## src/rtl/multiword_adder_sequencer_if.sv

```systemverilog
`default_nettype none
// ============================================================================
//  Module      : multiword_adder_sequencer_if
//  Description : Operand/result handshake bundle for multiword_adder_sequencer.
//                master : requester side (drives operands, takes results)
//                slave  : adder side
//                Signals: start_valid/start_ready, a, b, cin, [sub],
//                         res_valid/res_ready, sum, cout, busy.
//                The sub signal exists only when MWADD_SUB_EN is defined.
//  Revision    : 1.0 - initial release
// ============================================================================
interface multiword_adder_sequencer_if #(
    parameter int N      = 4,
    parameter int SLICES = 4
);
    localparam int W = N * SLICES;

    logic           start_valid;
    logic           start_ready;
    logic [W-1:0]   a;
    logic [W-1:0]   b;
    logic           cin;
`ifdef MWADD_SUB_EN
    logic           sub;
`endif
    logic           res_valid;
    logic           res_ready;
    logic [W-1:0]   sum;
    logic           cout;
    logic           busy;

`ifdef MWADD_SUB_EN
    modport master (
        output start_valid, a, b, cin, sub, res_ready,
        input  start_ready, res_valid, sum, cout, busy
    );
    modport slave (
        input  start_valid, a, b, cin, sub, res_ready,
        output start_ready, res_valid, sum, cout, busy
    );
`else
    modport master (
        output start_valid, a, b, cin, res_ready,
        input  start_ready, res_valid, sum, cout, busy
    );
    modport slave (
        input  start_valid, a, b, cin, res_ready,
        output start_ready, res_valid, sum, cout, busy
    );
`endif
endinterface
`default_nettype wire

```

## src/rtl/multiword_adder_sequencer.sv

```systemverilog
`default_nettype none
// ============================================================================
//  Module      : multiword_adder_sequencer
//  Description : W = N*SLICES bit adder that reuses one N-bit ripple chain
//                over SLICES cycles, carrying between slices in a register.
//                Optional macro MWADD_SUB_EN adds a subtract request (sub):
//                b is inverted and the carry-in forced to 1 (a - b).
//  Ports       : clk       - clock, rising edge
//                rst       - asynchronous active-high reset
//                bus.slave - operand/result handshake (see interface file)
//  Revision    : 1.0 - initial release
// ============================================================================
module multiword_adder_sequencer #(
    parameter int N      = 4,
    parameter int SLICES = 4
) (
    input  wire logic                   clk,
    input  wire logic                   rst,
    multiword_adder_sequencer_if.slave  bus
);
    localparam int W       = N * SLICES;
    localparam int c_idx_w = $clog2(SLICES);
    localparam logic [c_idx_w-1:0] c_last_idx = c_idx_w'(SLICES - 1);

    typedef enum logic [1:0] {
        IDLE = 2'd0,
        RUN  = 2'd1,
        DONE = 2'd2
    } state_t;

    state_t               r_state;
    state_t               w_state_next;
    logic [W-1:0]         r_a;
    logic [W-1:0]         r_b;          // b already in effective form
    logic [c_idx_w-1:0]   r_idx;
    logic                 r_carry;
    logic [W-1:0]         r_sum;
    logic                 r_cout;

    logic                 w_accept;
    logic                 w_last;
    logic [W-1:0]         w_b_eff;
    logic                 w_cin_eff;
    logic [N:0]           w_slice;

    // Subtraction is folded in at acceptance, so the ripple chain only adds.
`ifdef MWADD_SUB_EN
    assign w_b_eff   = bus.sub ? ~bus.b : bus.b;
    assign w_cin_eff = bus.sub ? 1'b1   : bus.cin;
`else
    assign w_b_eff   = bus.b;
    assign w_cin_eff = bus.cin;
`endif

    assign w_accept = (r_state == IDLE) && bus.start_valid;
    assign w_last   = (r_idx == c_last_idx);

    // The single shared N-bit ripple chain.
    assign w_slice = {1'b0, r_a[r_idx*N +: N]}
                   + {1'b0, r_b[r_idx*N +: N]}
                   + {{N{1'b0}}, r_carry};

    always_comb begin
        w_state_next = r_state;
        case (r_state)
            IDLE:    if (bus.start_valid) w_state_next = RUN;
            RUN:     if (w_last)          w_state_next = DONE;
            DONE:    if (bus.res_ready)   w_state_next = IDLE;
            default:                      w_state_next = IDLE;
        endcase
    end

    always_ff @(posedge clk or posedge rst) begin
        if (rst) begin
            r_state <= IDLE;
            r_a     <= '0;
            r_b     <= '0;
            r_idx   <= '0;
            r_carry <= 1'b0;
            r_sum   <= '0;
            r_cout  <= 1'b0;
        end else begin
            r_state <= w_state_next;
            if (w_accept) begin
                r_a     <= bus.a;
                r_b     <= w_b_eff;
                r_idx   <= '0;
                r_carry <= w_cin_eff;
                r_sum   <= '0;
            end else if (r_state == RUN) begin
                r_sum[r_idx*N +: N] <= w_slice[N-1:0];
                r_carry             <= w_slice[N];
                r_idx               <= r_idx + 1'b1;
                if (w_last) begin
                    r_cout <= w_slice[N];
                end
            end
        end
    end

    // Handshake outputs are decoded from state only: no input-to-output path.
    assign bus.start_ready = (r_state == IDLE);
    assign bus.res_valid   = (r_state == DONE);
    assign bus.busy        = (r_state == RUN) || (r_state == DONE);
    assign bus.sum         = r_sum;
    assign bus.cout        = r_cout;

endmodule
`default_nettype wire

```

## src/flat_wrapper.sv

```systemverilog
// flat-port wrapper written by rule: the top's interface ports become plain ports
module multiword_adder_sequencer_flat 
#(
    parameter int N      = 4,
    parameter int SLICES = 4
)
  (clk, rst, bus_start_valid, bus_a, bus_b, bus_cin, bus_res_ready, bus_start_ready, bus_res_valid, bus_sum, bus_cout, bus_busy);
  multiword_adder_sequencer_if #(.N(N), .SLICES(SLICES)) bus_i ();
  input  wire logic clk;
  input  wire logic rst;
  input wire logic [$bits(bus_i.start_valid)-1:0] bus_start_valid;
  input wire logic [$bits(bus_i.a)-1:0] bus_a;
  input wire logic [$bits(bus_i.b)-1:0] bus_b;
  input wire logic [$bits(bus_i.cin)-1:0] bus_cin;
  input wire logic [$bits(bus_i.res_ready)-1:0] bus_res_ready;
  output wire logic [$bits(bus_i.start_ready)-1:0] bus_start_ready;
  output wire logic [$bits(bus_i.res_valid)-1:0] bus_res_valid;
  output wire logic [$bits(bus_i.sum)-1:0] bus_sum;
  output wire logic [$bits(bus_i.cout)-1:0] bus_cout;
  output wire logic [$bits(bus_i.busy)-1:0] bus_busy;
  assign bus_i.start_valid = bus_start_valid;
  assign bus_i.a = bus_a;
  assign bus_i.b = bus_b;
  assign bus_i.cin = bus_cin;
  assign bus_i.res_ready = bus_res_ready;
  assign bus_start_ready = bus_i.start_ready;
  assign bus_res_valid = bus_i.res_valid;
  assign bus_sum = bus_i.sum;
  assign bus_cout = bus_i.cout;
  assign bus_busy = bus_i.busy;
  multiword_adder_sequencer #(.N(N), .SLICES(SLICES)) u_core (.clk(clk), .rst(rst), .bus(bus_i));
endmodule
```

## config.mk

```make
export PLATFORM = asap7
export DESIGN_NAME = multiword_adder_sequencer_flat
export DESIGN_NICKNAME = d
export VERILOG_FILES = /design/src/rtl/multiword_adder_sequencer_if.sv /design/src/rtl/multiword_adder_sequencer.sv /design/src/flat_wrapper.sv
export SDC_FILE = /design/constraint.sdc
export NUM_CORES = 1
export LEC_CHECK = 0
export BUFFER_PORTS_ARGS = -buffer_cell BUFx2_ASAP7_75t_R
export CAP_MARGIN = 20
export CORE_ASPECT_RATIO = 0.75
export CORE_MARGIN = 1.2
export CORE_UTILIZATION = 30
export CORNER = TC
export DETAILED_ROUTE_END_ITERATION = 7
export PLACE_DENSITY_LB_ADDON = 0.08
export SYNTH_ARGS = -nofsm -noshare
export SYNTH_HDL_FRONTEND = slang
export SYNTH_SLANG_ARGS = --single-unit
export TNS_END_PERCENT = 100
```

## constraint.sdc

```tcl
# times in ps, capacitances in fF
create_clock -name clk -period 878 [get_ports clk]
set_clock_uncertainty 5 [all_clocks]
set_input_delay 175.6 -clock clk [delete_from_list [all_inputs] [get_ports clk]]
set_output_delay 175.6 -clock clk [all_outputs]
set_load 1 [all_outputs]
```

=== After elaboration in Yosys (flattened, before gate mapping) ===
Index checks and enable logic that the tools add are counted.

* Logic and storage cells: 39
* Input bits: 37
* Bits in latches: 0
* ROM bits: 0
* Bits in registers: 54
* Memories: 0
* Output and inout port bits: 20
* Memory bits (writable): 0

* Shift-type cells: 4
* Div/mod/pow operators: 0
* $mul: 0
* Mux-type cells: 11
* Equal/unequal tests: 6
* Add/subtract/negate cells: 4
* Bitwise operators: 1
* Magnitude comparators: 0
* Reductions and logical operators: 6

{| class="wikitable"
|+ Operators with widths
! operator !! number
|-
| $neg 4->34 || 1
|-
| $shift 4x34->16 const A || 1
|-
| $shiftx 4x34->16 || 1
|-
| $mux 16 || 2
|-
| $shiftx 16x5->4 || 2
|-
| $bwmux 16 || 1
|-
| $mux 2 || 5
|-
| $pmux 2 s3 || 1
|-
| $reduce_and 3->1 || 2
|-
| $add 4x4->5 || 1
|-
| $add 5x1->5 || 1
|-
| $eq 2x2->1 const B || 2
|-
| $ne 2x2->1 const B || 2
|-
| $add 2x1->2 const B || 1
|-
| $eq 2x1->1 const B || 1
|-
| $logic_not 2->1 || 1
|-
| $mux 1 || 2
|-
| $ne 2x1->1 const B || 1
|-
| $reduce_bool 2->1 || 1
|-
| $logic_and 1x1->1 || 1
|-
| $logic_or 1x1->1 || 1
|-
| $not 1->1 || 1
|}

=== Logic depth before layout (Yosys ltp) ===
Gate-level depths: netlist of run 1.

* Depth after elaboration: 7
* Mapped depth: 12

=== Worst setup path after synthesis of run 1 ===
Ideal clock, no wire load.

* Path kind: reg-to-reg
* Start: register u_core.r_idx[1]
* End: register u_core.r_sum[13], in the netlist u_core.bus.sum[13]
* Setup time: 25.5 ps
* Required time: 847.5 ps
* Path slack: 447.2 ps
* Data arrival time: 400.2 ps
* Cell stages (with the launch flop): 10
* Path through: DFFASRHQNx1 > BUFx12f > BUFx3 > BUFx3 > AND2x2 > AO21x1 > OA21x2 > FAx1 > FAx1 > OAI21x1

* Cells in the longest elaborated chain, start to end: 7
* Elaborated cells between the ends (all ways): 10

{| class="wikitable"
|+ RTL lines
! what !! RTL line !! RTL
|-
| start: declaration || multiword_adder_sequencer.sv:35 || <nowiki>logic [c_idx_w-1:0] r_idx;</nowiki>
|-
| start signal: assignment || multiword_adder_sequencer.sv:93 || <nowiki>r_idx <= r_idx + 1'b1;</nowiki>
|-
| $shiftx 16x5->4, on equally long branches || multiword_adder_sequencer.sv:59, multiword_adder_sequencer.sv:60 ||
|-
| $add 4x4->5 || multiword_adder_sequencer.sv:60 || <nowiki>+ {1'b0, r_b[r_idx*N +: N]}</nowiki>
|-
| $add 5x1->5 || multiword_adder_sequencer.sv:61 || <nowiki>+ {{N{1'b0}}, r_carry};</nowiki>
|-
| $shiftx 4x34->16 || multiword_adder_sequencer.sv:91 || <nowiki>r_sum[r_idx*N +: N] <= w_slice[N-1:0];</nowiki>
|-
| $bwmux 16 (*) || multiword_adder_sequencer.sv:91 ||
|-
| $mux 16 (*) || multiword_adder_sequencer.sv:90 || <nowiki>end else if (r_state == RUN) begin</nowiki>
|-
| $mux 16 (*) || multiword_adder_sequencer.sv:84 || <nowiki>if (w_accept) begin</nowiki>
|-
| end signal: indexed assignment || multiword_adder_sequencer.sv:91 ||
|-
| end: declaration || multiword_adder_sequencer.sv:37 || <nowiki>logic [W-1:0] r_sum;</nowiki>
|}

Mark *: on every way between the ends. The rest lies on a longest branch, timed or not. The select of a mux whose other input is x is not followed.
A chain may end at the register's enable or synchronous reset.

=== Worst setup path in the final report of run 1 ===
* Start: register u_core.r_idx[1]
* End: register u_core.r_sum[1], in the netlist u_core.bus.sum[1]

Same word-level chain as after synthesis.

==> results.json, run 1 <==
{
  "min_period_ps": 524,
  "cpMostUsedCell": "FAx1",
  "worstPathMaxFanout": 35,
  "fin_hold_ws_ps": 62.9,
  "m3_length_um": 369,
  "area_growth_pct": 19.8,
  "num_rows": 37,
  "diodes": 0,
  "p_per_area_mw_per_mm2": 9200,
  "dieArea_um2": 202,
  "syn_area_um2": 41.7,
  "drc": 0,
  "synth_area_leaders": "DFFASRHQNx1 (49%), OA21x2 (9.1%), NAND2x1 (8.0%)",
  "vias": 2885,
  "postRouteAntennaNets": 0,
  "cts_hold_buffers": 0,
  "detail_route.wl_per_cell_um": 1.92,
  "wl_m2_um": 428,
  "clock-sinks": 54,
  "wl_um": 899,
  "worstPathRequired_ps": 913,
  "critPathKind": "flop to flop",
  "synth-seq-cells": 54,
  "p_comb_share_pct": 58.3,
  "startpoint_type": "flop",
  "final_area_um2": 50.0,
  "die_width_um": 16.0,
  "cts_tree": "done",
  "p_sw_mw": 0.186,
  "nFillCells": 707,
  "grt_pass1_wl_um": 1410,
  "ir_drop_v": 0.00204,
  "synth_top_area_share_pct": 49.1,
  "max-cap-violations": 0,
  "p_seq_share_pct": 32.4,
  "portBuffers": 56,
  "drt_first_pass_iters": 3,
  "grt_max_degree": 62,
  "slew_headroom_pct": 18.0,
  "grt_pass1_vias": 2641,
  "finalCritPeriodShare_pct": 59.7,
  "slew_violations": 0,
  "leakagePower_nw": 31.4,
  "gp_congestion": 0.508,
  "m4RoutedLength_um": 60,
  "nets": 432,
  "cts_made_buffers": 5,
  "arrival_ps": 559,
  "initial_core_util_pct": 30.8,
  "synth_area_per_cell_um2": 0.144,
  "synth_top_cell_by_area": "DFFASRHQNx1",
  "worst_pin_slew_ps": 262,
  "rsz0062_at_grt": "false",
  "end_kind": "flop",
  "die_h_um": 12.6,
  "cts.path.max_buffers": 2,
  "clk_latency_ps": 60,
  "outcome": "completed",
  "yosysSeqAreaShare_pct": 49.1,
  "htreeDepth": 2,
  "ios": 57,
  "drt-initial-drc-count": 55,
  "post_drt_via_cell_ratio": 6.16,
  "p_int_mw": 0.274,
  "ctsResizeCount": 0,
  "swShare_pct": 40.4,
  "place_area_um2": 49.0,
  "cp_cell_sequence": "INVx1 > AO21x1 > OA21x2 > FAx1 > FAx1 > OAI21x1",
  "root_buffer": "BUFx4",
  "syn_inst": 289,
  "yosys.cell_types.count": 26,
  "p_total_mw": 0.460,
  "crit_path_max_incr_delay_ps": 172,
  "setup_viol": 0,
  "fmax_mhz": 1910,
  "ys_warn_count": 1,
  "clk_pin_slew_ps": 30,
  "finalSetupTns_ps": 0,
  "grt_overflow_total": 0,
  "dp_hpwl_um": 659,
  "core-area_um2": 135,
  "grtUsageTotal_pct": 5.55,
  "hp-class": "flop to flop",
  "drive_gt1_share_pct": 38.1,
  "clock_power_share_pct": 9.3,
  "cts_setup_buffers": 0,
  "slowest_stage": "DFFASRHQNx1",
  "final-hold-violation-count": 0
}
layout make-up:
cell class | instances | area (µm²) | area share [%]
Sequential cell | 54 | 20.5 | 41.0
Multi-Input combinational cell | 179 | 18.0 | 36.0
Timing Repair Buffer | 57 | 4.17 | 8.35
Tie cell | 54 | 2.36 | 4.73
Tap cell | 74 | 2.16 | 4.32
Inverter | 42 | 1.85 | 3.71
Clock buffer | 8 | 0.962 | 1.93
flip-flops by register name, summed over array words and instances (netlist names):
signal	cells
u_core.r_state	2
u_core.r_idx	2
u_core.r_b	16
u_core.bus.sum	16
u_core.r_a	16
u_core.bus.cout	1
u_core.r_carry	1
layout by cell type (no fill, tap or decap):
cell type	instances
BUFx2	57
OR3x2	1
INVx1	41
MAJx2	1
OR3x1	9
XOR2x1	1
AND3x1	12
OA211x2	14
OA21x2	37
XNOR2x2	1
BUFx4	5
BUFx8	1
AO21x1	18
AND4x2	1
NOR2x1	6
INVx2	1
XOR2x2	1
BUFx3	1
NAND2x1	38
OAI21x1	6
AOI21x1	1
DFFASRHQNx1	54
FAx1	2
BUFx10	1
AND2x2	4
AO31x2	4
OR4x1	2
OR2x2	20
TIEHIx1	54
power groups by stage:
stage                     Sequential, mW  Clock (mW)  Combinational, mW
after floorplan                    0.140           0              0.246
after global placement             0.152           0              0.270
after detailed placement           0.152           0              0.270
after CTS                          0.149      0.0443              0.271
after global routing               0.152      0.0462              0.285
final                              0.149      0.0428              0.268
synth_stat cells, drive strengths merged:
library cell   n
OR4            2
OR2           20
NOR2           6
OA211         14
OAI21          6
OA21          37
OR3           10
FA             2
AOI21          1
XOR2           2
AO21          18
TIEHI          1
BUF           13
AND3          12
AO31           4
DFFASRHQN     54
INV           42
AND2           4
NAND2         38
MAJ            1
XNOR2          1
AND4           1
through the flow:
stage / instances / setup slack, ps / utilization (%)
after floorplan: 342 / 447 / -
after global placement: 460 / 365 / 36.2
after detailed placement: 460 / 355 / 36.2
after CTS: 468 / 348 / 36.9
after global routing: 468 / 322 / 36.9
final: 468 / 354 / 36.9
worst paths after layout:
| path | start | endpoint | slack (ps) | depth (start not counted) |
|---|---|---|---|---|
| max | u_core.r_idx[1]$_DFFE_PP0P_ | u_core.bus.sum[1]$_DFFE_PP0P_ | 354 | 6 |
| min | u_core.bus.sum[9]$_DFFE_PP0P_ | u_core.bus.sum[9]$_DFFE_PP0P_ | 63 | 2 |
| max reg2reg | u_core.r_idx[1]$_DFFE_PP0P_ | u_core.bus.sum[1]$_DFFE_PP0P_ | 354 | 6 |
| min reg2reg | u_core.bus.sum[9]$_DFFE_PP0P_ | u_core.bus.sum[9]$_DFFE_PP0P_ | 63 | 2 |
| max in group asynchronous | rst | u_core.r_b[14]$_DFFE_PP0P_ | 654 | 2 |
| min in group asynchronous | rst | u_core.r_b[12]$_DFFE_PP0P_ | 162 | 2 |
layer usage:
metal	vias to the layer above	track usage (%)	share of wire, %
M1	1086	-	-
M2	1636	14.1	48
M3	125	9.03	41
M4	38	2.12	6.7
M5	0	2.25	4.6
M6	0	0	0
M7	-	0	0
logic make-up after synthesis:
| group | share of synthesized area (%) |
|---|---|
| adder cells (fa/ha/maj) | 1.29 |
| buffers and inverters | 7.66 |
| other | 0.105 |
| AO/OA/AOI/OAI | 21.0 |
| flip-flops | 49.1 |
| AND/OR/NAND/NOR | 19.7 |
| XOR/XNOR | 1.19 |
critical path: cells and delay by family, from the launching register on:
family          cells  cell delay [ps]
buf+inv             1               51
fa+ha+maj           2              179
compound gates      3               92
flops               1              172
Power figures use the tool's default switching activity.
==> run 2: changes to the inputs <==
==> constraint.sdc (replaced) <==
# times in ps, capacitances in fF
create_clock -name clk -period 530 [get_ports clk]
set_clock_uncertainty 5 [all_clocks]
set_input_delay 106 -clock clk [delete_from_list [all_inputs] [get_ports clk]]
set_output_delay 106 -clock clk [all_outputs]
set_load 1 [all_outputs]
==> results.json, run 2 (synthesis results as in run 1) <==
{
  "startpoint_type": "flop",
  "slew_violations": 0,
  "r2r_cells": 6,
  "cpMostUsedCell": "FAx1",
  "dp_hpwl_um": 662,
  "m3_length_um": 362,
  "end_kind": "flop",
  "nFillCells": 700,
  "hold_start": "bus_b[11]",
  "rsz0062_at_grt": "false",
  "ios": 57,
  "root_buffer": "BUFx4",
  "die_width_um": 16.0,
  "cts_setup_buffers": 0,
  "drc": 0,
  "drt_first_pass_iters": 5,
  "worstPathRequired_ps": 566,
  "r2r_end": "u_core.bus.sum[9]$_DFFE_PP0P_",
  "fin_cells": 470,
  "outcome": "completed",
  "cts.path.max_buffers": 2,
  "grt_pass1_wl_um": 1410,
  "final_area_um2": 50.1,
  "p_per_area_mw_per_mm2": 15300,
  "wl_um": 908,
  "crit_path_max_incr_delay_ps": 140,
  "dieArea_um2": 202,
  "final_cell_mix": "BUFx2 (56), DFFASRHQNx1 (54), TIEHIx1 (54)",
  "layout_commonest_cell": "BUFx2",
  "clk_latency_ps": 62,
  "finalCritPeriodShare_pct": 79.4,
  "m4RoutedLength_um": 70,
  "core-area_um2": 135,
  "grt_overflow_total": 0,
  "grtUsageTotal_pct": 5.51,
  "cp_num_buf_inv": 0,
  "fmax_mhz": 2380,
  "portBuffers": 56,
  "post_drt_via_cell_ratio": 6.14,
  "ir_drop_v": 0.00267,
  "fin_util_pct": 37.0,
  "htreeDepth": 2,
  "hp-class": "primary input to flop",
  "place_area_um2": 49.2,
  "clock-sinks": 54,
  "drt-initial-drc-count": 59,
  "cp_cell_sequence": "AND2x2 > AO21x1 > OA21x2 > FAx1 > FAx1 > OAI21x1",
  "postRouteAntennaNets": 0,
  "diodes": 0,
  "ctsResizeCount": 0,
  "final-hold-violation-count": 0,
  "worstPathMaxFanout": 11,
  "cts_hold_buffers": 0,
  "worst_pin_slew_ps": 261,
  "vias": 2884,
  "max-cap-violations": 0,
  "critPathKind": "flop to flop",
  "slowest_stage": "FAx1",
  "drive_gt1_share_pct": 38.4,
  "clk_pin_slew_ps": 33,
  "worst_slack_ps": 109,
  "finalSetupTns_ps": 0,
  "whs_endpoint": "u_core.r_b[11]$_DFFE_PP0P_",
  "r2r_setup_slack_ps": 109,
  "grt_max_degree": 62,
  "cp-startpoint": "u_core.r_idx[1]$_DFFE_PP0P_",
  "area_growth_pct": 20.3,
  "slew_headroom_pct": 18.3,
  "detail_route.wl_per_cell_um": 1.93,
  "grt_pass1_vias": 2555,
  "placed_cells": 462,
  "leakagePower_nw": 31.7,
  "num_rows": 37,
  "min_period_ps": 421,
  "wl_m2_um": 435,
  "cts_tree": "done",
  "pre_cts_slack_ps": 108,
  "nets": 434,
  "cts_made_buffers": 5,
  "cp_top_family": "adder cells",
  "gp_congestion": 0.519,
  "hold_depth": 2,
  "initial_core_util_pct": 30.8,
  "setup_viol": 0,
  "die_h_um": 12.6,
  "r2r-start": "u_core.r_idx[1]$_DFFE_PP0P_",
  "arrival_ps": 456
}
==> run 2: cell count changes in the layout (fill, tap and decap cells not counted), sizes merged <==
cell / before / now
BUF: 65 / 66
INV: 42 / 43
==> run 2: metal layers <==
metal,global-route usage (%),vias to the layer above,share of wire [%]
M1,-,1090,-
M2,15.0,1616,48
M3,8.47,139,40
M4,1.80,39,7.7
M5,2.09,0,4.4
M6,0,0,0
M7,0,-,0
==> run 2: worst max-delay path by stage <==
| stage | endpoint | slack (ps) | cells after the start |
|---|---|---|---|
| 3_3_place_gp | u_core.bus.sum[1]$_DFFE_PP0P_ | 114 | 6 |
| 5_1_grt | u_core.bus.sum[1]$_DFFE_PP0P_ | 92 | 6 |
| 4_1_cts | u_core.bus.sum[1]$_DFFE_PP0P_ | 104 | 6 |
| 3_5_place_dp | u_core.bus.sum[1]$_DFFE_PP0P_ | 108 | 6 |
| 2_1_floorplan | u_core.bus.sum[13]$_DFFE_PP0P_ | 99 | 9 |
| 6_report | u_core.bus.sum[9]$_DFFE_PP0P_ | 109 | 6 |
==> run 2: power breakdown <==
group          internal, mW  switching (mW)  total, mW
registers             0.199          0.0377      0.236
logic                 0.223           0.235      0.458
clock network        0.0324          0.0401     0.0724
==> run 2: final cells by class <==
| cell class | instances | area, µm² | area share, % |
|---|---|---|---|
| Clock inverter | 1 | 0.0875 | 0.174 |
| Tie cell | 54 | 2.36 | 4.71 |
| Sequential cell | 54 | 20.5 | 40.8 |
| Inverter | 42 | 1.85 | 3.69 |
| Tap cell | 74 | 2.16 | 4.30 |
| Multi-Input combinational cell | 179 | 18.0 | 35.9 |
| Timing Repair Buffer | 59 | 4.34 | 8.67 |
| Clock buffer | 7 | 0.889 | 1.77 |
==> run 2: stage by stage <==
step	power, mW	hold WS [ps]
2_1_floorplan	0.639	60.9
3_3_place_gp	0.702	62.9
3_5_place_dp	0.702	63.1
4_1_cts	0.773	56.6
5_1_grt	0.802	51.6
6_report	0.767	56.1
==> run 3: changes to the inputs <==
--- a/config.mk
+++ b/config.mk
@@ -5,6 +5,7 @@
 export SDC_FILE = /design/constraint.sdc
 export NUM_CORES = 1
 export LEC_CHECK = 0
+export ABC_AREA = 1
 export BUFFER_PORTS_ARGS = -buffer_cell BUFx2_ASAP7_75t_R
 export CAP_MARGIN = 20
 export CORE_ASPECT_RATIO = 0.75
==> constraint.sdc (replaced) <==
# times in ps, capacitances in fF
create_clock -name clk -period 380 [get_ports clk]
set_clock_uncertainty 5 [all_clocks]
set_input_delay 76 -clock clk [delete_from_list [all_inputs] [get_ports clk]]
set_output_delay 76 -clock clk [all_outputs]
set_load 1 [all_outputs]
==> results.json, run 3 <==
{
  "outcome": "completed",
  "nets": 438,
  "detail_route.wl_per_cell_um": 1.82,
  "die_h_um": 12.7,
  "m3_length_um": 356,
  "rsz0062_at_grt": "false",
  "synthArstFlopShare_pct": 100,
  "synth_top_area_share_pct": 48.4,
  "dp_hpwl_um": 660,
  "core-area_um2": 136,
  "critPathKind": "flop to flop",
  "slew_headroom_pct": 22.4,
  "synth-seq-cells": 54,
  "ir_drop_v": 0.00419,
  "layout_commonest_cell": "NOR2x1",
  "pre_cts_slack_ps": 14.3,
  "p_per_area_mw_per_mm2": 20500,
  "postRouteAntennaNets": 0,
  "cts_tree": "done",
  "num_rows": 37,
  "drt_first_pass_iters": 3,
  "placed_cells": 466,
  "worstPathMaxFanout": 5,
  "worst_pin_slew_ps": 248,
  "gp_congestion": 0.507,
  "ys_top_cells_by_count": "NOR2x1 (57), DFFASRHQNx1 (54), INVx1 (41)",
  "clock-sinks": 54,
  "startpoint_type": "flop",
  "cts_made_buffers": 5,
  "yosysMostFrequentCell": "NOR2x1",
  "grt_pass1_vias": 2631,
  "p_total_mw": 1.05,
  "drive_gt1_share_pct": 25.5,
  "clk_pin_slew_ps": 31,
  "wl_um": 864,
  "yosys.cell_types.count": 31,
  "clk_latency_ps": 60,
  "initial_core_util_pct": 31.0,
  "top_usage_layer": "M2",
  "vias": 2772,
  "ios": 57,
  "m4RoutedLength_um": 63,
  "m2_usage_pct": 13.6,
  "wl_m2_um": 404,
  "place_area_um2": 50.5,
  "max-cap-violations": 0,
  "synth_area_leaders": "DFFASRHQNx1 (48%), NOR2x1 (12%), AO21x1 (7.2%)",
  "ys_warn_count": 1,
  "final_cell_mix": "NOR2x1 (57), BUFx2 (56), DFFASRHQNx1 (54), TIEHIx1 (54), INVx1 (40)",
  "final-hold-violation-count": 0,
  "drc": 0,
  "synthFlopType": "DFFASRHQNx1",
  "area_growth_pct": 21.6,
  "slew_violations": 0,
  "hp-class": "primary input to flop",
  "end_kind": "flop",
  "grt_use_m3_pct": 8.55,
  "grtUsageTotal_pct": 5.26,
  "post_drt_via_cell_ratio": 5.85,
  "portBuffers": 56,
  "drt-initial-drc-count": 54,
  "grt_pass1_wl_um": 1380,
  "htreeDepth": 2,
  "use_m4_pct": 2.09,
  "worst_slack_ps": 17.6,
  "synth_area_per_cell_um2": 0.148,
  "finalCritPeriodShare_pct": 95.4,
  "fin_cells": 474,
  "cts.path.max_buffers": 2,
  "fmax_mhz": 2760,
  "syn_inst": 286,
  "arrival_ps": 399,
  "min_period_ps": 362,
  "die_width_um": 16.1,
  "worstPathRequired_ps": 417,
  "leakagePower_nw": 31.5,
  "final_area_um2": 51.5,
  "diodes": 0,
  "synth_top_cell_by_area": "DFFASRHQNx1",
  "grt_overflow_total": 0,
  "finalSetupTns_ps": 0,
  "dieArea_um2": 204,
  "syn_area_um2": 42.3,
  "setup_viol": 0,
  "yosysSeqAreaShare_pct": 48.4,
  "root_buffer": "BUFx4",
  "cts_hold_buffers": 0,
  "grt_max_degree": 55
}
==> run 3: critical path, stage by stage, from the launching register on <==
cell,delay (ps)
DFFASRHQNx1,69
BUFx3,33
NOR2x1,29
AOI22x1,14
OA211x2,42
FAx1,39
FAx1,35
BUFx3,29
XNOR2x1,31
OAI21x1,18
==> run 3: cell type report <==
class	count	area (µm²)
multi-input combinational	173	17.7
fill	709	85.0
clock inverter	1	0.0729
inverter	45	2.62
tap	74	2.16
timing repair buffer	66	5.13
tie	54	2.36
clock buffer	7	0.919
sequential	54	20.5
==> run 3: power by group <==
group | switching, mW | leakage (nW) | internal (mW)
clock network | 0.0546 | 1.29 | 0.0471
logic | 0.368 | 21.3 | 0.260
registers | 0.0562 | 8.97 | 0.269
total | 0.478 | 31.5 | 0.576
==> run 3: routing by layer <==
layer,vias to the layer above,share of wire [%]
M3,118,41
M4,37,7.3
M2,1548,47
M1,1069,-
M6,0,0
M5,0,4.6
M7,-,0
==> run 3: through the flow <==
step                hold slack (ps)  utilization, %
finish                         25.9            37.7
global route                   21.7            37.7
CTS                            24.3            37.7
detailed placement             63.0            37.0
global placement               62.6            37.0
floorplan                      64.7               -
==> run 3: cell families (layout without fill, tap and decap cells) <==
family,after synthesis,after routing,synth area share [%]
AOI/OAI and AO/OA,72,72,17.7
xor gates and xnor gates,3,3,1.21
adders and majority gates,3,3,1.27
buffers and inverters,58,119,9.65
DFF,54,54,48.4
other,1,54,0.103
and+or+nand+nor,95,95,21.6
==> run 3: worst paths after layout <==
kind,start,slack (ps),depth (start not counted),endpoint
worst max register to register,u_core.r_idx[1]$_DFFE_PP0P_,18,9,u_core.bus.sum[14]$_DFFE_PP0P_
max in group asynchronous,rst,255,2,u_core.r_a[13]$_DFFE_PP0P_
min in group asynchronous,rst,63,2,u_core.r_b[3]$_DFFE_PP0P_
worst min register to register,u_core.bus.sum[13]$_DFFE_PP0P_,61,2,u_core.bus.sum[13]$_DFFE_PP0P_
worst min-delay path,bus_b[7],26,2,u_core.r_b[7]$_DFFE_PP0P_
worst max-delay path,u_core.r_idx[1]$_DFFE_PP0P_,18,9,u_core.bus.sum[14]$_DFFE_PP0P_
==> run 3: repair_timing <==
item	4_1_cts	5_1_grt
gates resized for setup	0	0
setup buffers	0	0
endpoints found under the setup margin	0	1
